### src/rtl/dragonfang_pkg.sv
// Core-wide vector parameters, the shift sequencer state type and the
// register-group legality check.
package dragonfang_pkg;

  localparam int unsigned VLEN      = 64;
  localparam int unsigned NUM_VREGS = 32;
  localparam int unsigned VREG_AW   = $clog2(NUM_VREGS);

  typedef enum logic [2:0] {
    VSS_IDLE,
    VSS_READ,
    VSS_SHIFT,
    VSS_WRITE,
    VSS_ERROR
  } vshift_seq_state_t;

  // A group of 1<<lmul registers must start on a multiple of its size and end
  // inside the register file; NUM_VREGS being a power of two means the end is
  // in range exactly when the carry bit of base+N-1 is clear.
  function automatic logic vgroup_legal(input logic [VREG_AW-1:0] base,
                                        input logic [1:0]         lmul);
    logic [VREG_AW-1:0] span;
    logic [VREG_AW:0]   last;
    span = ~({VREG_AW{1'b1}} << lmul);
    last = {1'b0, base} + {1'b0, span};
    return ((base & span) == '0) && !last[VREG_AW];
  endfunction

endpackage : dragonfang_pkg

### src/rtl/vector_exec_pkg.sv
// Execution-vector encodings shared by the vector dispatch stage and the shift unit.
// Only the vector-vector shift encodings are needed by the shift sequencer.
package vector_exec_pkg;

  typedef enum logic [3:0] {
    vsll_8,
    vsll_16,
    vsll_32,
    vsll_64,
    vsrl_8,
    vsrl_16,
    vsrl_32,
    vsrl_64,
    vsra_8,
    vsra_16,
    vsra_32,
    vsra_64
  } execution_vector_t;

endpackage : vector_exec_pkg

### src/rtl/vector_shift_sequencer.sv
// Issue/writeback sequencer for the combinational vector shift unit: walks a
// register group one register per three cycles (read, shift, write).
module vector_shift_sequencer
  import dragonfang_pkg::*;
  import vector_exec_pkg::*;
(
  input  logic                     clock,
  input  logic                     reset_n,

  input  logic                     req_valid,
  output logic                     req_ready,
  input  execution_vector_t        req_execution_vector,
  input  logic [VREG_AW-1:0]       req_vs2_addr,
  input  logic [VREG_AW-1:0]       req_vs1_addr,
  input  logic [VREG_AW-1:0]       req_vd_addr,
  input  logic [1:0]               req_lmul,

  output logic                     rf_rd_en,
  output logic [VREG_AW-1:0]       rf_rd_addr_a,
  output logic [VREG_AW-1:0]       rf_rd_addr_b,
  input  logic [VLEN-1:0]          rf_rd_data_a,
  input  logic [VLEN-1:0]          rf_rd_data_b,

  output logic                     rf_wr_en,
  output logic [VREG_AW-1:0]       rf_wr_addr,
  output logic [VLEN-1:0]          rf_wr_data,

  output execution_vector_t        su_execution_vector,
  output logic [VLEN-1:0]          su_vs2,
  output logic [VLEN-1:0]          su_vs1,
  input  logic [VLEN-1:0]          su_vd,

  output logic                     done,
  output logic                     error
);

  vshift_seq_state_t  state_q;
  vshift_seq_state_t  state_d;
  execution_vector_t  ev_q;
  logic [VREG_AW-1:0] vs2_base_q;
  logic [VREG_AW-1:0] vs1_base_q;
  logic [VREG_AW-1:0] vd_base_q;
  logic [1:0]         lmul_q;
  logic [2:0]         idx_q;
  logic [VLEN-1:0]    result_q;

  logic               accept;
  logic               req_legal;
  logic [2:0]         last_idx;
  logic               beat_last;
  logic [VREG_AW-1:0] idx_ext;

  assign accept    = (state_q == VSS_IDLE) && req_valid;
  assign req_legal = vgroup_legal(req_vs2_addr, req_lmul) &&
                     vgroup_legal(req_vs1_addr, req_lmul) &&
                     vgroup_legal(req_vd_addr,  req_lmul);

  assign last_idx  = ~(3'b111 << lmul_q);
  assign beat_last = (idx_q == last_idx);
  assign idx_ext   = {{(VREG_AW-3){1'b0}}, idx_q};

  always_ff @(posedge clock) begin
    if (!reset_n) begin
      state_q    <= VSS_IDLE;
      ev_q       <= vsll_8;
      vs2_base_q <= '0;
      vs1_base_q <= '0;
      vd_base_q  <= '0;
      lmul_q     <= '0;
      idx_q      <= '0;
      result_q   <= '0;
    end else begin
      state_q <= state_d;
      if (accept) begin
        ev_q       <= req_execution_vector;
        vs2_base_q <= req_vs2_addr;
        vs1_base_q <= req_vs1_addr;
        vd_base_q  <= req_vd_addr;
        lmul_q     <= req_lmul;
        idx_q      <= '0;
      end
      if (state_q == VSS_SHIFT) begin
        result_q <= su_vd;
      end
      if (state_q == VSS_WRITE && !beat_last) begin
        idx_q <= idx_q + 3'd1;
      end
    end
  end

  always_comb begin
    state_d   = state_q;
    req_ready = 1'b0;
    rf_rd_en  = 1'b0;
    rf_wr_en  = 1'b0;
    done      = 1'b0;
    error     = 1'b0;
    case (state_q)
      VSS_IDLE: begin
        req_ready = 1'b1;
        if (req_valid) begin
          state_d = req_legal ? VSS_READ : VSS_ERROR;
        end
      end
      VSS_READ: begin
        rf_rd_en = 1'b1;
        state_d  = VSS_SHIFT;
      end
      VSS_SHIFT: begin
        state_d = VSS_WRITE;
      end
      VSS_WRITE: begin
        rf_wr_en = 1'b1;
        if (beat_last) begin
          done    = 1'b1;
          state_d = VSS_IDLE;
        end else begin
          state_d = VSS_READ;
        end
      end
      VSS_ERROR: begin
        error   = 1'b1;
        state_d = VSS_IDLE;
      end
      default: state_d = VSS_IDLE;
    endcase
  end

  // RF-facing addresses and data come only from registered state, so the
  // shift-unit operand passthrough cannot disturb them.
  assign rf_rd_addr_a = vs2_base_q + idx_ext;
  assign rf_rd_addr_b = vs1_base_q + idx_ext;
  assign rf_wr_addr   = vd_base_q + idx_ext;
  assign rf_wr_data   = result_q;

  assign su_execution_vector = ev_q;
  assign su_vs2              = rf_rd_data_a;
  assign su_vs1              = rf_rd_data_b;

endmodule : vector_shift_sequencer

### config.mk
export PLATFORM = ihp-sg13g2
export DESIGN_NAME = vector_shift_sequencer
export DESIGN_NICKNAME = d
export VERILOG_FILES = /design/src/rtl/dragonfang_pkg.sv /design/src/rtl/vector_exec_pkg.sv /design/src/rtl/vector_shift_sequencer.sv
export SDC_FILE = /design/constraint.sdc
export NUM_CORES = 1
export LEC_CHECK = 0
export BUFFER_PORTS_ARGS = -buffer_cell sg13g2_buf_2
export CAP_MARGIN = 20
export CORE_MARGIN = 17
export CORE_UTILIZATION = 43
export CTS_CLUSTER_DIAMETER = 100
export CTS_CLUSTER_SIZE = 6
export DETAILED_ROUTE_END_ITERATION = 16
export GPL_ROUTABILITY_DRIVEN = 0
export GPL_TIMING_DRIVEN = 0
export PLACE_DENSITY = 0.83
export SLEW_MARGIN = 5
export SYNTH_ARGS = -nofsm -noshare
export SYNTH_HDL_FRONTEND = slang
export SYNTH_SLANG_ARGS = --single-unit
export TNS_END_PERCENT = 100
### constraint.sdc
create_clock -name clock -period 1.3 [get_ports clock]
set_clock_uncertainty 0.05 [all_clocks]
set_input_delay 0.26 -clock clock [delete_from_list [all_inputs] [get_ports clock]]
set_output_delay 0.26 -clock clock [all_outputs]
set_load 0.05 [all_outputs]
Yosys cells after proc, flatten, opt, wreduce, memory -nomap -nowiden
Cells that the tools add are included.
{"block": "classes", "add_sub_neg": 7, "multipliers": 0, "div": 0, "n_lt_le_gt_ge": 0, "n_eq_ne": 6, "shift": 2, "mux": 12, "n_bitwise": 5, "n_reduce_logical": 16}
{"operator": "$add 5x5->6", "count": 3}
{"operator": "$add 5x3->5", "count": 3}
{"operator": "$and 5x5->5", "count": 3}
{"operator": "$logic_not 5->1", "count": 3}
{"operator": "$mux 3", "count": 4}
{"operator": "$pmux 3 s4", "count": 1}
{"operator": "$logic_and 1x1->1", "count": 7}
{"operator": "$mux 1", "count": 7}
{"operator": "$eq 3x2->1 const B", "count": 2}
{"operator": "$not 5->5", "count": 1}
{"operator": "$shl 5x2->5 const A", "count": 1}
{"operator": "$logic_not 1->1", "count": 4}
{"operator": "$add 3x1->3 const B", "count": 1}
{"operator": "$eq 3x1->1 const B", "count": 1}
{"operator": "$eq 3x3->1", "count": 1}
{"operator": "$eq 3x3->1 const B", "count": 1}
{"operator": "$logic_not 3->1", "count": 1}
{"operator": "$not 3->3", "count": 1}
{"operator": "$shl 3x2->3 const A", "count": 1}
{"operator": "$ne 2x2->1 const B", "count": 1}
{"operator": "$reduce_bool 2->1", "count": 1}
{"block": "word_totals", "reg_bits": 91, "latch_bits": 0, "ramBits": 0, "romBits": 0, "output_inout_bits": 216, "elab_cells": 56, "memories": 0}

Logic depth before layout (Yosys ltp)
{"block": "depth", "depth_word": 10, "ltp_mapped": 8, "ltp_nobuf": 5}

Least setup slack after synthesis
Ideal clock, no wire load.
{"block": "synth_timing", "kind": "register to output", "start": "register idx_q[1]", "end": "output rf_rd_addr_b[4]", "t_arrival_ns": 1.055, "required_ns": 0.990, "setup_slack_ns": -0.065, "path_stages_with_launch": 8, "n_path_buf": 2, "path_cell_list": "dfrbpq_1 -> buf_8 -> buf_8 -> nand2_1 -> a21oi_1 -> a21o_1 -> and3_1 -> xor2_1"}
{"block": "synth_between", "elab_chain_cells": 1}
{"element": "from (decl)", "line": "vector_shift_sequencer.sv:44", "text": "logic [2:0] idx_q;"}
{"element": "from (signal assigned)", "line": "vector_shift_sequencer.sv:86", "text": "idx_q <= idx_q + 3'd1;"}
{"element": "$add 5x3->5", "line": "vector_shift_sequencer.sv:132", "text": "assign rf_rd_addr_b = vs1_base_q + idx_ext;"}
{"element": "to (decl)", "line": "vector_shift_sequencer.sv:20", "text": "output logic [VREG_AW-1:0] rf_rd_addr_b,"}
No other way between the ends.

Final worst setup path
{"block": "layout_timing", "start": "register idx_q[1]", "end": "output done"}
{"block": "layout_between", "elab_chain_cells": 3}
{"element": "$eq 3x3->1", "line": "vector_shift_sequencer.sv:59", "text": "assign beat_last = (idx_q == last_idx);"}
{"element": "$mux 1", "line": "vector_shift_sequencer.sv:114", "text": "if (beat_last) begin"}
{"element": "$mux 1", "line": "vector_shift_sequencer.sv:98", "text": "case (state_q)"}
{"element": "to (decl)", "line": "vector_shift_sequencer.sv:33", "text": "output logic done,"}
No other way between the ends.

==> metrics.yaml <==
initialDrtViolationCount: 242
ant_nets: 0
worst-setup-path-type: "flop to output port"
syn_to_final_growth_pct: 55.77
cts_max_level: 4
synth_cells: 612
ys_warn_count: 1
grt_antenna_before_repair: 0
avgSynthCellArea_um2: 15.01
critPathRequiredTime_ns: 0.99
syn_area_um2: 9184
crit_path_end_kind: "output port"
wl_per_cell_um: 28.27
fin_setup_tns_ns: -2.745
clkSinkCount: 91
viasPerCell: 4.895
first_global_vias: 5421
ir_worst_vdd_mv: 11.92
synth_top_area_share: 0.4854
clockBufferDepth: 2
firstDrtPassIters: 4
post-synth-top-area-cell: "dfrbpq_1"
finalHoldViolations: 0
nNetsFinal: 1286
finish.utilization: 0.6848
dieHeight_um: 180.2
vias: 5252
synth_seq_cells: 91
grt_use_total: 0.1191
setup_ws_ns: -0.3250
dp_slack_ns: -0.3706
p_leak_nw: 532.9
taps: 0
p_per_area_nw_per_um2: 567.9
dieWidth_um: 180.2
maxCapViolCount: 0
cp_max_fo: 5
cts_root_buf: "buf_8"
worst_slew_pin_slew_ns: 0.2345
dieArea_um2: 32450
drv_fanout: 1
grt_pass1_wl_mm: 43.29
relSlewSlack: 0.9065
setup-violations-final: 13
fillers: 1021
cts_tree: "done"
min_path_type: "primary input to flop"
core_area_um2: 20890
num_io_pins: 432
violations: "max-fanout violations, negative setup slack"
power_mw: 8.124
rows: 38
yosysUniqueCellTypes: 31
slew_violations: 0
cts_buffers: 17
rsz0062_at_grt: "true"
period_share: 1.250
routed_wl_mm: 30.33
finalWorstPathRequiredPeriod_ns: 1.625
ctsHoldBuffers: 0
clk_pin_slew_worst_paths_ns: 0.03
antennaDiodeCount: 0
clk_latency_ns: 0.29
drc: 0
status: "finished, violations left"
critPathLaunchType: "flop"
grt-ovfl-total: 0
grt_max_degree: 17
start_util: 0.4396
max_freq_ghz: 0.6154
drive_above_1_share: 0.3681
seq_area_frac_synth: 0.4854
dp_hpwl_mm: 25.42
synth.area.top_cells: "dfrbpq_1, buf_1, a21oi_1, nand2_1, nand2b_1"
io_buffers: 302
cp.arrival_ns: 1.32
-- worst paths after layout --
path,start,endpoint,slack (ns),cells past startpoint
max,idx_q[1],done,-0.33,7
min,su_vd[1],rf_wr_data[1],0.08,3
max reg2reg,idx_q[1],idx_q[1],0.03,8
min reg2reg,rf_wr_data[1],rf_wr_data[1],0.25,2
-- flip-flops by register name, summed over array words and instances (netlist names) --
register             flops
idx_q                    3
su_execution_vector      4
vd_base_q                5
rf_wr_data              64
vs2_base_q               5
state_q                  3
vs1_base_q               5
lmul_q                   2
-- cells in the mapped netlist, drive strengths merged --
master	count
nand3	23
or2	4
nand2	99
a21o	6
o21ai	3
a21oi	93
tiehi	1
nor4	2
xnor2	14
and3	3
or3	2
buf	167
nor2b	4
and4	1
xor2	9
nand2b	67
mux2	1
dfrbpq	91
a221oi	1
inv	5
nor2	7
nand3b	2
nand4	1
and2	1
nor3	5
-- critical path, cell delays in order, from the launching register on --
cell	delay, ns
dfrbpq_2	0.22
buf_16	0.09
buf_16	0.06
buf_4	0.10
and4_1	0.16
a221oi_1	0.12
nor2_2	0.14
buf_8	0.12
-- metal layers --
layer	vias to the layer above	GRT usage	wire (um)
Metal1	2744	-	-
Metal2	2407	0.3214	17830
Metal3	93	0.1673	11680
Metal5	-	0.003087	202
Metal4	8	0.003293	624
-- through the flow --
stage	hold WS (ns)	instances	cell area, um^2
after floorplan	0.2378	702	9888
after global placement	0.2396	1004	12630
after detailed placement	0.2432	1036	12860
after CTS	0.06848	1071	14110
after global routing	0.05389	1073	14310
final	0.08048	1073	14310
-- timing repair --
action	4_1_cts	5_1_grt
pin swaps	11	13
setup buffers	13	5
gates resized for setup	62	37
endpoints found under the setup margin	77	93
-- logic make-up (layout without fill, tap and decap cells) --
family | count (synthesis) | in the layout | share of synthesized area
simple gates | 221 | 221 | 0.2025
buf+inv | 172 | 543 | 0.1683
compound gates | 103 | 103 | 0.1047
flops | 91 | 91 | 0.4854
xor+xnor | 23 | 23 | 0.03635
other cells | 1 | 91 | 0.0007902
mux | 1 | 1 | 0.001976
-- layout make-up --
class,count,area [um^2],area share
Buffer,165,1528,0.1068
Clock inverter,5,27.22,0.001902
Timing Repair Buffer,351,3578,0.2501
Clock buffer,17,749.3,0.05238
Inverter,5,34.47,0.002410
Tie cell,91,660.4,0.04616
Sequential cell,91,4463,0.3120
Multi-Input combinational cell,348,3266,0.2283
-- cells in the final DEF, fill, tap and decap left out, drive strengths merged --
cell type,instances
buf,533
nand4,1
nand3,23
nor4,2
xor2,9
tiehi,91
nand2b,67
nor2,7
a221oi,1
and3,3
nor2b,4
nand3b,2
mux2,1
a21oi,93
or3,2
xnor2,14
nor3,5
and4,1
inv,10
nand2,99
or2,4
o21ai,3
and2,1
dfrbpq,91
a21o,6
-- where the power goes --
group	internal [mW]	switching (mW)
logic	0.528	0.895
clock network	1.85	0.868
registers	3.93	0.0482
Note: power is estimated with default switching activity, not from simulation.
